<file path="src/rtl/loader_pkg.sv">
// Shared types and defaults for the instruction-memory program loader.
package loader_pkg;

  localparam int LOADER_ADX_W = 7;
  localparam int LOADER_DEPTH = 128;

  typedef enum logic [2:0] {
    IDLE     = 3'd0,
    ASSEMBLE = 3'd1,
    WRITE    = 3'd2,
    CHECK    = 3'd3,
    FINISH   = 3'd4
  } loaderState_t;

  // Requested word count limited to the memory depth.
  function automatic logic [8:0] clampCount(input logic [7:0] n, input int depth);
    logic [8:0] d;
    d = 9'(depth);
    return ({1'b0, n} > d) ? d : {1'b0, n};
  endfunction

endpackage

</file>
<file path="src/rtl/program_loader_byte_packer.sv">
// Big-endian byte-to-word packer: first byte lands in [31:24].
module byte_packer (
  input  logic        clk,
  input  logic        rst,
  input  logic        clr,
  input  logic        shiftEn,
  input  logic [7:0]  byteIn,
  output logic [31:0] word,
  output logic        wordValid
);

  logic [23:0] shiftReg;
  logic [1:0]  idx;

  always_ff @(posedge clk or posedge rst) begin
    if (rst) begin
      shiftReg <= '0;
      idx      <= '0;
    end else if (clr) begin
      shiftReg <= '0;
      idx      <= '0;
    end else if (shiftEn) begin
      shiftReg <= {shiftReg[15:0], byteIn};
      idx      <= idx + 2'd1;
    end
  end

  // The fourth byte completes the word combinationally so the FSM can latch it on the same edge.
  assign word      = {shiftReg, byteIn};
  assign wordValid = shiftEn && (idx == 2'd3);

endmodule

</file>
<file path="src/rtl/program_loader.sv">
// Streams bytes into 32-bit instruction words and writes them to instruction memory.
// Optional checksum byte after the last word is enabled by defining LOADER_CHECKSUM_EN.
module program_loader
  import loader_pkg::*;
#(
  parameter int ADX_W = LOADER_ADX_W,
  parameter int DEPTH = LOADER_DEPTH
) (
  input  logic             clk,
  input  logic             rst,
  input  logic             start,
  input  logic [7:0]       num_words,
  input  logic             byte_valid,
  input  logic [7:0]       byte_data,
  output logic             byte_ready,
  output logic             IMR,
  output logic [31:0]      instr2load,
  output logic [ADX_W-1:0] loadAdx,
  output logic             cpu_hold,
  output logic             done,
  output logic             err
);

  loaderState_t state;
  logic [8:0]   count;
  logic [8:0]   wordCnt;
  logic [8:0]   reqCount;
  logic         accept;
  logic         packEn;
  logic         packClr;
  logic         wordValid;
  logic [31:0]  packWord;
  logic         lastWord;

  assign reqCount = clampCount(num_words, DEPTH);
  assign accept   = byte_valid && byte_ready;
  assign packEn   = accept && (state == ASSEMBLE);
  assign packClr  = (state == IDLE) && start;
  assign lastWord = ((wordCnt + 9'd1) == count);

  byte_packer uPacker (
    .clk       (clk),
    .rst       (rst),
    .clr       (packClr),
    .shiftEn   (packEn),
    .byteIn    (byte_data),
    .word      (packWord),
    .wordValid (wordValid)
  );

`ifdef LOADER_CHECKSUM_EN
  logic [7:0] sum;
  logic [7:0] chk;
  assign chk = sum + byte_data;
`else
  assign err = 1'b0;
`endif

  // Outputs are registered alongside the state, so they always reflect the state being entered.
  always_ff @(posedge clk or posedge rst) begin
    if (rst) begin
      state      <= IDLE;
      count      <= '0;
      wordCnt    <= '0;
      byte_ready <= 1'b0;
      IMR        <= 1'b0;
      instr2load <= '0;
      loadAdx    <= '0;
      cpu_hold   <= 1'b0;
      done       <= 1'b0;
`ifdef LOADER_CHECKSUM_EN
      sum        <= '0;
      err        <= 1'b0;
`endif
    end else begin
      IMR  <= 1'b0;
      done <= 1'b0;
      case (state)
        IDLE: begin
          if (start) begin
            count    <= reqCount;
            wordCnt  <= '0;
            loadAdx  <= '0;
            cpu_hold <= 1'b1;
`ifdef LOADER_CHECKSUM_EN
            sum      <= '0;
            err      <= 1'b0;
`endif
            if (reqCount == 9'd0) begin
              state <= FINISH;
            end else begin
              state      <= ASSEMBLE;
              byte_ready <= 1'b1;
            end
          end
        end
        ASSEMBLE: begin
`ifdef LOADER_CHECKSUM_EN
          if (accept) sum <= chk;
`endif
          if (wordValid) begin
            state      <= WRITE;
            byte_ready <= 1'b0;
            IMR        <= 1'b1;
            instr2load <= packWord;
          end
        end
        WRITE: begin
          wordCnt <= wordCnt + 9'd1;
          if (lastWord) begin
`ifdef LOADER_CHECKSUM_EN
            state      <= CHECK;
            byte_ready <= 1'b1;
`else
            state      <= FINISH;
`endif
          end else begin
            // Address stops on the last word so it never wraps past DEPTH-1.
            loadAdx    <= loadAdx + ADX_W'(1);
            state      <= ASSEMBLE;
            byte_ready <= 1'b1;
          end
        end
`ifdef LOADER_CHECKSUM_EN
        CHECK: begin
          if (accept) begin
            if (chk != 8'd0) err <= 1'b1;
            state      <= FINISH;
            byte_ready <= 1'b0;
          end
        end
`endif
        FINISH: begin
          done     <= 1'b1;
          cpu_hold <= 1'b0;
          state    <= IDLE;
        end
        default: begin
          state      <= IDLE;
          byte_ready <= 1'b0;
          cpu_hold   <= 1'b0;
        end
      endcase
    end
  end

endmodule

</file>
<file path="config.mk">
export PLATFORM = asap7
export DESIGN_NAME = program_loader
export DESIGN_NICKNAME = d
export VERILOG_FILES = /design/src/rtl/loader_pkg.sv /design/src/rtl/program_loader_byte_packer.sv /design/src/rtl/program_loader.sv
export SDC_FILE = /design/constraint.sdc
export NUM_CORES = 1
export LEC_CHECK = 0
export ABC_AREA = 0
export BUFFER_PORTS_ARGS = -buffer_cell BUFx2_ASAP7_75t_R
export CAP_MARGIN = 30
export CORE_MARGIN = 1
export CORE_UTILIZATION = 35
export CORNER = TC
export DETAILED_ROUTE_END_ITERATION = 8
export SLEW_MARGIN = 20
export SYNTH_ARGS = -nofsm -noshare
export SYNTH_HDL_FRONTEND = slang
export SYNTH_SLANG_ARGS = --single-unit
export TNS_END_PERCENT = 30
</file>
<file path="constraint.sdc">
# times in ps, capacitances in fF
create_clock -name clk -period 330 [get_ports clk]
set_input_delay 82.5 -clock clk [delete_from_list [all_inputs] [get_ports clk]]
set_output_delay 82.5 -clock clk [all_outputs]
set_load 1 [all_outputs]
</file>
# Word level (Yosys, flattened, before mapping)
# Cells that the tools add are included.
op_classes:
  n_mul: 0
  n_eq_ne: 9
  magnitude_cmp: 1
  bitwise: 2
  shifts: 0
  div_mod_pow: 0
  add_sub_neg: 3
  muxes: 25
  reduce_logical: 16
op_table:
  columns: ["cell", "n"]
  rows:
  - ["$mux W24", 2]
  - ["$pmux W9 S2", 1]
  - ["$mux W7", 2]
  - ["$pmux W7 S2", 1]
  - ["$mux W3", 4]
  - ["$reduce_and A2 Y1", 5]
  - ["$add A9 B1 Y9 const B", 1]
  - ["$eq A9 B9 Y1", 1]
  - ["$logic_not A9 Y1", 1]
  - ["$mux W9", 1]
  - ["$pmux W3 S3", 1]
  - ["$gt A8 B8 Y1 const B", 1]
  - ["$mux W1", 8]
  - ["$mux W8", 1]
  - ["$add A7 B1 Y7 const B", 1]
  - ["$ne A2 B2 Y1 const B", 3]
  - ["$reduce_and A5 Y1", 1]
  - ["$logic_and A1 B1 Y1", 4]
  - ["$mux W2", 2]
  - ["$pmux W1 S4", 1]
  - ["$reduce_bool A2 Y1", 2]
  - ["$eq A3 B1 Y1 const B", 1]
  - ["$eq A3 B2 Y1 const B", 1]
  - ["$eq A3 B3 Y1 const B", 1]
  - ["other kinds (8)", 9]
totals:
  out_inout_bits: 44
  latchBits: 0
  reg_bits: 90
  n_memories: 0
  rom_bits: 0
  ramBits: 0
  in_bits: 20

# Depth between registers and ports, before layout
# Gate-level depths: netlist (run 1).
logic_depth:
  depth_word: 6
  ltp_mapped: 8
  ltp_nobuf: 7

# Hierarchy
# From an unflattened synthesis (run 1), not the netlist that was laid out.
unflattened:
  hier_cells: 462
  area_unflattened_um2: 66.470
modules_own_cells:
  columns: ["module", "area_per_inst_um2", "cells_each", "n_inst"]
  rows:
  - ["program_loader", 47.808, 340, 1]
  - ["byte_packer", 18.662, 122, 1]

# Worst setup path before layout (run 1)
# No wires, ideal clock.
synth_path:
  kind: "register -> register"
  from: "register wordCnt[2]"
  to: "register loadAdx[2]"
  period_less_slack_ps: 380.9
  path_stages_with_launch: 9
  setup_slack_ps: -50.9
  setup_ps: 28.1
  t_arrival_ps: 352.8
  t_required_ps: 301.9
  cell_sequence: "DFFASRHQNx1 OR4x1 BUFx6f OR5x1 XOR2x2 OR5x1 NOR3x2 AOI21x1 AOI22x1"
synth_between:
  elab_chain_len: 4
synth_rtl:
  columns: ["item", "line", "text"]
  rows:
  - ["start, declared", "program_loader.sv:26", "logic [8:0] wordCnt;"]
  - ["start signal, assigned", "program_loader.sv:109", "wordCnt <= wordCnt + 9'd1;"]
  - ["$add A9 B1 Y9", "program_loader.sv:39", "assign lastWord = ((wordCnt + 9'd1) == count);"]
  - ["$eq A9 B9 Y1", "program_loader.sv:39", null]
  - ["$ne A2 B2 Y1 (no line)", null, null]
  - ["$reduce_and A3 Y1 (no line)", null, null]
  - ["end signal, assigned", "program_loader.sv:119", "loadAdx <= loadAdx + ADX_W'(1);"]
  - ["end, declared", "program_loader.sv:18", "output logic [ADX_W-1:0] loadAdx,"]
# No other way between the ends.
# A chain may end at the register's enable or synchronous reset.

# Final worst setup path (run 1)
layout_path:
  from: "register wordCnt[3]"
  to: "register loadAdx[2]"
# Same word-level chain as after synthesis.

==> run metrics, run 1 <==
final-layout fill cell count=927; total grt overflow=0; Final Slew Violations=0; Post-synth top flop=DFFASRHQNx1_ASAP7_75t_R; Net Switching=0.000446 W; Clock Tree Buf Depth=2; Top Family by Delay on Critical Path=simple AND/OR/NAND/NOR gates; total placed instance area=75.3 um2; CTS sink count=89; average cell area after synthesis=0.149 um2; synthesized cell area=63.0 um2; aggregate global-route resource usage=6.28%; drt drc=0; Finished Layout Cells=691; Fin Clk Skew=4.22 ps; master of the slowest instance on the critical path=DFFASRHQNx1_ASAP7_75t_R; RSZ-0062 raised after global routing=yes; buffers and inverters on the worst path=2; number of antenna repair diodes=0; Hold Fails Final Rpt=0; slowest stage delay, CP=65 ps; Root Buffer=BUFx4_ASAP7_75t_R; Post-Synthesis Cells=422; largest net degree at the start of global routing=44; number of core rows=49; slew of the pin with the lowest slew margin=119 ps; Area Growth Syn to Fin=22.4%; die height=15.4 um; overall die area=238 um2; Clk pwr share=13.9%; crit start category=flip-flop; clock latency reported for the late side of the worst-skew pair=64 ps; total negative slack for setup checks=-78.5 ps; final worst-path cycle share=104%; fmax=2910 MHz; post-placement cell count=674; proportion of synthesized flip-flops having asynchronous set or reset=100%; internal power component=0.000826 W; PortBufs=62; setup violators final=8; reg-to-reg slack, setup=-13 ps; fraction of layout cells with a size suffix above 1=33.4%; number of levels in the clock H-tree=3; detailed placer's ending HPWL=853 um; hold slack final=39.6 ps; DR vias/cell=6.21; max capacitance violation total=0; slack of the critical path=-13.4 ps; clock tree from TritonCTS=done; share of power burned in registers=43.9%; leakage power=53.4 nW; total power divided by cell area=16,500 nW/um2; critical path fanouts, max=7; Worst Path Arrival=388 ps; clock buffer count from CTS=9; Crit. End Element=flip-flop; Hold Buf Count CTS=0; combinational share of power=42.2%; Wirelength per Cell=1.71 um; YS warnings=1; final period demand of the worst path=343 ps; chip width=15.4 um; num ports=64; clock-pin slew of the registers on the worst-case setup and hold paths=26 ps; starting utilization of the core area=35.7%; vias in the first global route=4,073; gpl congestion=0.529; max_slew headroom=62.8%; total number of vias=4,292; antenna viol nets, final=0; area of the core=176 um2; run status=complete, but fails checks; drt initial violations=106; length of the first detailed-routing pass in iterations=4; design area=77.1 um2; Routed Wire Length=1.18 mm; Worst Hold Class=input pin to asynchronous set/reset pin; global-route wire length before repair=1.96 mm; violations in the final reports=negative setup slack; net count reported at finish=609; post-synthesis sequential area ratio=53.6%; crit-path cells=OR4x1, BUFx3, BUFx4f, AO32x1, OR5x1, NOR3x2, AOI21x1, AOI22x1; Sw Share=35.0%; number of flip-flops and latches in the synthesized netlist=89; largest vdd supply drop=3.76 mV; start-to-end type of the worst setup path=flip-flop to flip-flop; Data required, critical path=375 ps; Cell variety after synth=27
## Yosys cell counts (all sizes together) (6+ instances only)
master / instances / area [um2]
OAI21: 7 / 0.816
OA21: 44 / 4.49
AND2: 6 / 0.525
INV: 70 / 3.06
AOI21: 6 / 0.700
AND3: 17 / 1.49
OR2: 15 / 1.34
OA211: 16 / 1.87
OAI22: 12 / 1.75
BUF: 23 / 1.75
NAND2: 54 / 4.72
OR3: 13 / 1.14
DFFASRHQN: 89 / 33.7
AO21: 15 / 1.31
## state kept, by name (all words and copies together) (netlist names)
| signal | flops |
|---|---|
| uPacker.idx | 2 |
| uPacker.shiftReg | 24 |
| count | 8 |
| wordCnt | 9 |
| byte_ready | 1 |
| loadAdx | 7 |
| instr2load | 32 |
| state | 3 |
| done | 1 |
| IMR | 1 |
| cpu_hold | 1 |
## stage by stage
stage                     setup WS, ps  power [W]  utilization [%]
after CTS                        -13.4    0.00128             43.7
after global placement           -11.4    0.00110             42.7
final                            -13.4    0.00127             43.7
after detailed placement         -18.7    0.00111             42.7
after floorplan                  -49.6   0.000970                -
after global routing             -25.9    0.00133             43.7
## power groups by stage
stage	combinational [W]	sequential, W	clock [W]
floorplan	0.000418	0.000552	0
detailed placement	0.000538	0.000568	0
finish	0.000537	0.000559	0.000176
global route	0.000570	0.000567	0.000192
CTS	0.000541	0.000559	0.000181
global placement	0.000534	0.000567	0
## repair_timing
item                       CTS  global route
pin swaps                    9             0
hold endpoints to repair     0             0
setup buffers                2             0
gates resized for setup      2             0
setup endpoints to repair   10            10
## path summary, 6_finish.rpt
check / end / depth (start not counted) / startpoint
setup reg to reg: loadAdx[2]$_DFFE_PP0P_ / 8 / wordCnt[3]$_DFFE_PP0P_
max in group asynchronous: cpu_hold$_DFFE_PP0P_ / 3 / rst
hold / removal: instr2load[31]$_DFFE_PP0P_ / 2 / rst
min in group clk: count[7]$_DFFE_PP0P_ / 2 / num_words[7]
setup / recovery: loadAdx[2]$_DFFE_PP0P_ / 8 / wordCnt[3]$_DFFE_PP0P_
hold reg to reg: loadAdx[3]$_DFFE_PP0P_ / 1 / loadAdx[3]$_DFFE_PP0P_
## final cells by class
type,instances,area [um2],share of cell area [%]
Clock inverter,4,0.350,0.454
Tie cell,90,3.94,5.10
Clock buffer,11,1.17,1.51
Tap cell,98,2.86,3.71
Multi-Input combinational cell,238,24.4,31.7
Sequential cell,89,33.7,43.7
Inverter,70,3.11,4.03
Timing Repair Buffer,91,7.55,9.79
## worst register-to-register path, delay by kind of cell, from the launching register on
family                 cells  stage delay [ps]
AOI/OAI and AO/OA          3               92
DFF                        1               65
buffers and inverters      2               49
and+or+nand+nor            3              118
## placed cells by master, fill, tap and decap left out, types with 2 or more instances in the layout
cell                     count
NOR2x1_ASAP7_75t_R           5
OA211x2_ASAP7_75t_R         16
OAI22x1_ASAP7_75t_R         12
TIEHIx1_ASAP7_75t_R         89
OR2x2_ASAP7_75t_R           14
BUFx3_ASAP7_75t_R           20
BUFx6f_ASAP7_75t_R           8
INVx1_ASAP7_75t_R           68
OR5x1_ASAP7_75t_R            4
AOI22x1_ASAP7_75t_R          3
AND3x1_ASAP7_75t_R          17
BUFx2_ASAP7_75t_R           63
XOR2x2_ASAP7_75t_R           5
OR4x1_ASAP7_75t_R            5
INVx3_ASAP7_75t_R            3
AOI21x1_ASAP7_75t_R          6
OA21x2_ASAP7_75t_R          44
BUFx4_ASAP7_75t_R            9
AND4x1_ASAP7_75t_R           2
AO21x1_ASAP7_75t_R          15
OR3x1_ASAP7_75t_R           13
XNOR2x2_ASAP7_75t_R          3
DFFASRHQNx1_ASAP7_75t_R     89
AND2x2_ASAP7_75t_R           6
AO32x1_ASAP7_75t_R           5
OAI21x1_ASAP7_75t_R          7
NAND2x1_ASAP7_75t_R         54
## cell families after synthesis
| logic type | synth area share, % |
|---|---|
| and+or+nand+nor | 17.7 |
| xor gates and xnor gates | 2.04 |
| buffers and inverters | 7.64 |
| other | 0.139 |
| AOI/OAI and AO/OA | 19.0 |
| DFF | 53.6 |
## routing by layer
layer / share of wire, % / track usage (%) / routed length [um] / vias up
M7: 0 / 0 / 0 / -
M6: 0 / 0 / 0 / 0
M5: 4.5 / 2.91 / 53 / 0
M4: 5.4 / 1.55 / 64 / 49
M3: 47 / 11.4 / 556 / 188
M2: 43 / 15.1 / 506 / 2433
M1: - / - / - / 1622
(Power assumes the default switching activity.)
==> run 2, diff against run 1 <==
ABC_AREA = 1   (was 0)
==> run metrics, run 2 <==
detailed placer's ending HPWL=824 um (was 853 um); share of the synthesized area in the top cell type=52.6% (was 53.6%); Worst Hold Class=input pin to asynchronous set/reset pin (unchanged); Routed Wire Length=1.13 mm (was 1.18 mm); Area Growth Syn to Fin=21.7% (was 22.4%); overall die area=242 um2 (was 238 um2); clock-pin slew of the registers on the worst-case setup and hold paths=29 ps (was 26 ps); DR vias/cell=5.78 (was 6.21); Finished Layout Cells=701 (was 691); clock tree from TritonCTS=done (unchanged); Crit. End Element=flip-flop (unchanged); critical path fanouts, max=8 (was 7); pre-CTS worst setup slack=0.235 ps (was -18.7 ps); proportion of synthesized flip-flops having asynchronous set or reset=100% (unchanged); chip width=15.5 um (was 15.4 um); net count reported at finish=618 (was 609); aggregate global-route resource usage=5.96% (was 6.28%); vias in the first global route=4,026 (was 4,073); area of the core=179 um2 (was 176 um2); die height=15.5 um (was 15.4 um); most used standard cell by instance count after synthesis=INVx1_ASAP7_75t_R (was DFFASRHQNx1_ASAP7_75t_R); total placed instance area=75.6 um2 (was 75.3 um2); clock latency reported for the late side of the worst-skew pair=65 ps (was 64 ps); setup violators final=0 (was 8); number of flip-flops and latches in the synthesized netlist=89 (unchanged); Post-synth top flop=DFFASRHQNx1_ASAP7_75t_R (unchanged); starting utilization of the core area=35.9% (was 35.7%); design area=78.1 um2 (was 77.1 um2); fraction of layout cells with a size suffix above 1=22.4% (was 33.4%); Fin Clk Skew=4.12 ps (was 4.22 ps); crit-path cells=NOR2x2, NAND2x2, INVx4, NAND2x2, NAND2x1, XOR2x2, NOR2x2, NAND3x2, NAND2x2, INVx4, OAI21x1, NAND2x1 (was OR4x1, BUFx3, BUFx4f, AO32x1, OR5x1, NOR3x2, AOI21x1, AOI22x1); largest vdd supply drop=3.42 mV (was 3.76 mV); dominant cells by area after synthesis=DFFASRHQNx1_ASAP7_75t_R 53%, INVx1_ASAP7_75t_R 6.6%, NOR2x1_ASAP7_75t_R 6.4% (was DFFASRHQNx1_ASAP7_75t_R 54%, NAND2x1_ASAP7_75t_R 7.5%, OA21x2_ASAP7_75t_R 7.1%); CTS sink count=89 (unchanged); top cells by count, synth=97 x INVx1_ASAP7_75t_R, 89 x DFFASRHQNx1_ASAP7_75t_R, 47 x NOR2x1_ASAP7_75t_R, 40 x AO21x1_ASAP7_75t_R, 30 x AO22x1_ASAP7_75t_R (was 89 x DFFASRHQNx1_ASAP7_75t_R, 70 x INVx1_ASAP7_75t_R, 54 x NAND2x1_ASAP7_75t_R, 44 x OA21x2_ASAP7_75t_R, 22 x BUFx2_ASAP7_75t_R); start-to-end type of the worst setup path=flip-flop to flip-flop (unchanged); global-route wire length before repair=1.88 mm (was 1.96 mm); drt drc=0 (unchanged); final period demand of the worst path=329 ps (was 343 ps); master of the slowest instance on the critical path=DFFASRHQNx1_ASAP7_75t_R (unchanged); antenna viol nets, final=0 (unchanged); length of the first detailed-routing pass in iterations=3 (was 4); number of antenna repair diodes=0 (unchanged); post-synthesis sequential area ratio=52.6% (was 53.6%); Hold Buf Count CTS=0 (unchanged); max capacitance violation total=0 (unchanged); Final Slew Violations=0 (unchanged); cell type with the largest total area after synthesis=DFFASRHQNx1_ASAP7_75t_R (unchanged); number of levels in the clock H-tree=3 (unchanged); Worst Path Arrival=376 ps (was 388 ps); fmax=3040 MHz (was 2910 MHz); leakage power=49.8 nW (was 53.4 nW); Hold Fails Final Rpt=0 (unchanged); number of core rows=49 (unchanged); final-layout fill cell count=924 (was 927); average cell area after synthesis=0.148 um2 (was 0.149 um2); max_slew headroom=65.2% (was 62.8%); slack of the critical path=1.23 ps (was -13.4 ps); PortBufs=62 (unchanged); slowest stage delay, CP=74 ps (was 65 ps); Clock Tree Buf Depth=2 (unchanged); slew of the pin with the lowest slew margin=111 ps (was 119 ps); depth of the critical timing path with buffers and inverters included=12 (was 8); Cell variety after synth=32 (was 27); register with the most flip-flops=instr2load (unchanged); Post-Synthesis Cells=434 (was 422); Wirelength per Cell=1.61 um (was 1.71 um); total design power=0.00119 W (was 0.00127 W); crit start category=flip-flop (unchanged); Data required, critical path=377 ps (was 375 ps); run status=completed (was complete, but fails checks); logic depth of the worst register-to-register path=12 (was 8); total number of vias=4,052 (was 4,292); cell with the most instances on the worst path=NAND2x2_ASAP7_75t_R; num ports=64 (unchanged); final worst-path cycle share=99.6% (was 104%); total grt overflow=0 (unchanged); largest net degree at the start of global routing=66 (was 44); clock buffer count from CTS=9 (unchanged); Top Family by Delay on Critical Path=simple AND/OR/NAND/NOR gates (unchanged); Largest regs=instr2load: 32 flops, uPacker.shiftReg: 24 flops, wordCnt: 9 flops (unchanged); total power divided by cell area=15,300 nW/um2 (was 16,500 nW/um2); buffers and inverters on the worst path=2 (unchanged); most common cell after layout, fill and taps aside=INVx1_ASAP7_75t_R; max reg flops=32 (unchanged); top library cells by usage in the layout, fill and taps aside=95 x INVx1_ASAP7_75t_R, 89 x DFFASRHQNx1_ASAP7_75t_R, 89 x TIEHIx1_ASAP7_75t_R, 63 x BUFx2_ASAP7_75t_R, 46 x NOR2x1_ASAP7_75t_R (was 89 x DFFASRHQNx1_ASAP7_75t_R, 89 x TIEHIx1_ASAP7_75t_R, 68 x INVx1_ASAP7_75t_R, 63 x BUFx2_ASAP7_75t_R, 54 x NAND2x1_ASAP7_75t_R); YS warnings=1 (unchanged); RSZ-0062 raised after global routing=yes (unchanged); drt initial violations=122 (was 106); synthesized cell area=64.2 um2 (was 63.0 um2); Root Buffer=BUFx4_ASAP7_75t_R (unchanged); gpl congestion=0.516 (was 0.529); post-placement cell count=679 (was 674)
[run 2: metal layers]
metal  global-route usage, %  up-vias  wire [um]
M1                         -     1588          -
M2                      13.3     2255        463
M3                      11.8      159        554
M4                      1.57       50         63
M5                      2.67        0         47
M6                         0        0          0
M7                         0        -          0
[run 2: worst reg2reg max path: cells and delay by family, from the launching register on]
family,cells,stage delay (ps)
buf+inv,2,33
xor+xnor,1,37
flops,1,74
simple gates,8,149
compound gates,1,18
[run 2: where the power goes]
group | switching [W] | internal (W)
Sequential | 0.0000771 | 0.000447
Clock | 0.000114 | 0.0000850
Combinational | 0.000234 | 0.000234
Total | 0.000425 | 0.000766
[run 2: final cells by class]
cell class	instances	area [um2]	area share, %
Clock buffer	12	1.40	1.79
Clock inverter	4	0.408	0.523
Inverter	100	4.52	5.79
Multi-Input combinational cell	225	24.6	31.5
Sequential cell	89	33.7	43.2
Tap cell	98	2.86	3.66
Tie cell	90	3.94	5.04
Timing Repair Buffer	83	6.68	8.55
[run 2: per-stage QoR]
stage | util (%) | hold WS [ps] | setup TNS [ps]
2_1_floorplan | - | 54.8 | 0
3_3_place_gp | 42.3 | 56.4 | 0
3_5_place_dp | 42.3 | 57.1 | 0
4_1_cts | 43.6 | 31.3 | 0
5_1_grt | 43.7 | 29.0 | -47.9
6_report | 43.7 | 33.2 | 0
[run 2: cell families after synthesis]
logic type | Yosys count | share of synthesized area, %
other cells | 2 | 0.136
compound gates | 102 | 17.4
flops | 89 | 52.6
xor+xnor | 11 | 2.77
buf+inv | 118 | 9.29
simple gates | 112 | 17.9
[run 2: worst paths after layout]
path	from	to	slack (ps)
setup / recovery	wordCnt[0]$_DFFE_PP0P_	byte_ready$_DFFE_PP0P_	1
hold / removal	rst	instr2load[11]$_DFFE_PP0P_	33
setup reg to reg	wordCnt[0]$_DFFE_PP0P_	byte_ready$_DFFE_PP0P_	1
hold reg to reg	loadAdx[4]$_DFFE_PP0P_	loadAdx[4]$_DFFE_PP0P_	55
max in group asynchronous	rst	count[5]$_DFFE_PP0P_	204
min in group clk	num_words[5]	count[5]$_DFFE_PP0P_	34
[run 2: repair_timing]
item,4_1_cts,5_1_grt
gates cloned,0,0
gates resized for setup,2,3
setup buffers,5,1
pin swaps,9,9
setup endpoints to repair,1,9
==> run 3, diff against run 2 <==
CORE_UTILIZATION = 53   (was 35)
PLACE_DENSITY = 0.78   (was default)
==> run metrics, run 3 (synthesis results as in run 2) <==
run status=completed (unchanged); design area=76.4 um2 (was 78.1 um2); most common cell after layout, fill and taps aside=INVx1_ASAP7_75t_R (unchanged); clock tree from TritonCTS=done (unchanged); total number of vias=4,054 (was 4,052); slack of the critical path=1.72 ps (was 1.23 ps); PortBufs=62 (unchanged); max capacitance violation total=0 (unchanged); die height=13.0 um (was 15.5 um); pre-CTS worst setup slack=-0.784 ps (was 0.235 ps); total grt overflow=0 (unchanged); final worst-path cycle share=99.5% (was 99.6%); max reg flops=32 (unchanged); final-layout fill cell count=636 (was 924); top library cells by usage in the layout, fill and taps aside=96 x INVx1_ASAP7_75t_R, 89 x DFFASRHQNx1_ASAP7_75t_R, 89 x TIEHIx1_ASAP7_75t_R, 65 x BUFx2_ASAP7_75t_R, 46 x NOR2x1_ASAP7_75t_R (was 95 x INVx1_ASAP7_75t_R, 89 x DFFASRHQNx1_ASAP7_75t_R, 89 x TIEHIx1_ASAP7_75t_R, 63 x BUFx2_ASAP7_75t_R, 46 x NOR2x1_ASAP7_75t_R); Area Growth Syn to Fin=19.1% (was 21.7%); starting utilization of the core area=54.2% (was 35.9%); crit start category=flip-flop (unchanged); register with the most flip-flops=instr2load (unchanged); Data required, critical path=376 ps (was 377 ps); Fin Clk Skew=3.73 ps (was 4.12 ps); share of the core filled with cells in the final layout=64.6% (was 43.7%); net count reported at finish=611 (was 618); num ports=64 (unchanged); Wirelength per Cell=1.53 um (was 1.61 um); Net Switching=0.000415 W (was 0.000425 W); number of antenna repair diodes=0 (unchanged); start-to-end type of the worst setup path=flip-flop to flip-flop (unchanged); Hold Buf Count CTS=0 (unchanged); length of the first detailed-routing pass in iterations=4 (was 3); combinational share of power=39.9% (was 39.3%); max_slew headroom=45.2% (was 65.2%); vias in the first global route=3,956 (was 4,026); Clock Tree Buf Depth=2 (unchanged); aggregate global-route resource usage=7.73% (was 5.96%); Crit. End Element=flip-flop (unchanged); critical path fanouts, max=8 (unchanged); Clk pwr share=14.8% (was 16.7%); leakage power=47.6 nW (was 49.8 nW); Hold Fails Final Rpt=0 (unchanged); clock latency reported for the late side of the worst-skew pair=64 ps (was 65 ps); fmax=3050 MHz (was 3040 MHz); largest vdd supply drop=7.86 mV (was 3.42 mV); drt initial violations=143 (was 122); DR vias/cell=6.00 (was 5.78); total design power=0.00116 W (was 0.00119 W); area of the core=118 um2 (was 179 um2); detailed placer's ending HPWL=737 um (was 824 um); global-route wire length before repair=1.71 mm (was 1.88 mm); setup violators final=0 (unchanged); RSZ-0062 raised after global routing=yes (unchanged); total placed instance area=74.6 um2 (was 75.6 um2); Routed Wire Length=1.03 mm (was 1.13 mm); Final Slew Violations=0 (unchanged); largest net degree at the start of global routing=90 (was 66); slew of the pin with the lowest slew margin=175 ps (was 111 ps); drt drc=0 (unchanged); reg-to-reg slack, setup=2 ps (was 1 ps); chip width=13.0 um (was 15.5 um); overall die area=169 um2 (was 242 um2); CTS sink count=89 (unchanged); number of core rows=40 (was 49); Worst Hold Class=input pin to flip-flop (was input pin to asynchronous set/reset pin); clock-pin slew of the registers on the worst-case setup and hold paths=25 ps (was 29 ps); Root Buffer=BUFx4_ASAP7_75t_R (unchanged); share of power burned in registers=45.3% (was 44.0%); fraction of layout cells with a size suffix above 1=21.1% (was 22.4%); gpl congestion=0.528 (was 0.516); total power divided by cell area=15,100 nW/um2 (was 15,300 nW/um2); Worst Path Arrival=374 ps (was 376 ps); final period demand of the worst path=328 ps (was 329 ps); clock buffer count from CTS=9 (unchanged); number of levels in the clock H-tree=3 (unchanged); internal power component=0.000741 W (was 0.000766 W); Sw Share=35.9% (was 35.7%); antenna viol nets, final=0 (unchanged); Largest regs=instr2load: 32 flops, uPacker.shiftReg: 24 flops, wordCnt: 9 flops (unchanged)
## run 3: cell types whose count changed in the layout (fill, tap and decap cells not counted)
cell                 before  now
NAND2x1_ASAP7_75t_R      25   26
INVx2_ASAP7_75t_R         2    1
INVx6_ASAP7_75t_R         2    0
INVx3_ASAP7_75t_R         2    3
BUFx10_ASAP7_75t_R        3    0
INVx1_ASAP7_75t_R        95   96
INVx5_ASAP7_75t_R         1    2
BUFx3_ASAP7_75t_R        16   11
NAND2x2_ASAP7_75t_R       6    5
BUFx4f_ASAP7_75t_R        1    0
BUFx2_ASAP7_75t_R        63   65
## run 3: stage by stage
step / hold slack [ps] / cells / TNS (ps)
4_1_cts: 34.5 / 675 / 0
6_report: 36.3 / 676 / 0
3_3_place_gp: 56.1 / 658 / 0
5_1_grt: 33.5 / 676 / -47.7
2_1_floorplan: 54.8 / 522 / 0
3_5_place_dp: 57.7 / 658 / -0.784
## run 3: timing repair
item | 4_1_cts | 5_1_grt
gates cloned | 0 | 0
pin swaps | 12 | 2
endpoints found under the setup margin | 1 | 33
setup buffers | 1 | 1
gates resized for setup | 1 | 1
## run 3: worst paths after layout
kind | startpoint | to | cells after the start
worst max-delay path | wordCnt[2]$_DFFE_PP0P_ | byte_ready$_DFFE_PP0P_ | 12
worst max register to register | wordCnt[2]$_DFFE_PP0P_ | byte_ready$_DFFE_PP0P_ | 12
max in group asynchronous | rst | loadAdx[0]$_DFFE_PP0P_ | 3
worst min-delay path | num_words[2] | count[2]$_DFFE_PP0P_ | 2
min in group asynchronous | rst | instr2load[20]$_DFFE_PP0P_ | 3
worst min register to register | loadAdx[4]$_DFFE_PP0P_ | loadAdx[4]$_DFFE_PP0P_ | 1
## run 3: cell type report
cell class                 count  area (um2)  area share [%]
clock buffer                  12        1.14            1.49
clock inverter                 4       0.350           0.458
inverter                     100        4.51            5.89
multi-input combinational    225        24.5            32.1
sequential                    89        33.7            44.1
tap                           80        2.33            3.05
tie                           90        3.94            5.15
timing repair buffer          76        5.92            7.75
## run 3: layer usage
metal	up-vias	routed length [um]	part of all wire, %	GRT usage, %
M7	-	0	0	0
M6	0	0	0	0
M5	0	39	3.8	2.87
M4	49	87	8.4	2.01
M3	194	519	50	15.9
M2	2237	388	38	17.3
M1	1574	-	-	-
## run 3: power groups by stage
stage                     clock network [W]  registers (W)  logic [W]
after floorplan                           0       0.000524   0.000358
after global placement                    0       0.000531   0.000454
after detailed placement                  0       0.000532   0.000460
after CTS                          0.000173       0.000524   0.000464
after global routing               0.000181       0.000531   0.000492
final                              0.000171       0.000523   0.000462
## run 3: critical path, cell delays in order, from the launching register on
cell,delay [ps]
DFFASRHQNx1_ASAP7_75t_R,71
NOR2x1_ASAP7_75t_R,31
NAND2x2_ASAP7_75t_R,28
INVx4_ASAP7_75t_R,14
NAND2x2_ASAP7_75t_R,13
NAND2x1_ASAP7_75t_R,13
XOR2x2_ASAP7_75t_R,37
NOR2x2_ASAP7_75t_R,14
NAND3x2_ASAP7_75t_R,20
NAND2x2_ASAP7_75t_R,17
INVx4_ASAP7_75t_R,20
OAI21x1_ASAP7_75t_R,17
NAND2x1_ASAP7_75t_R,14
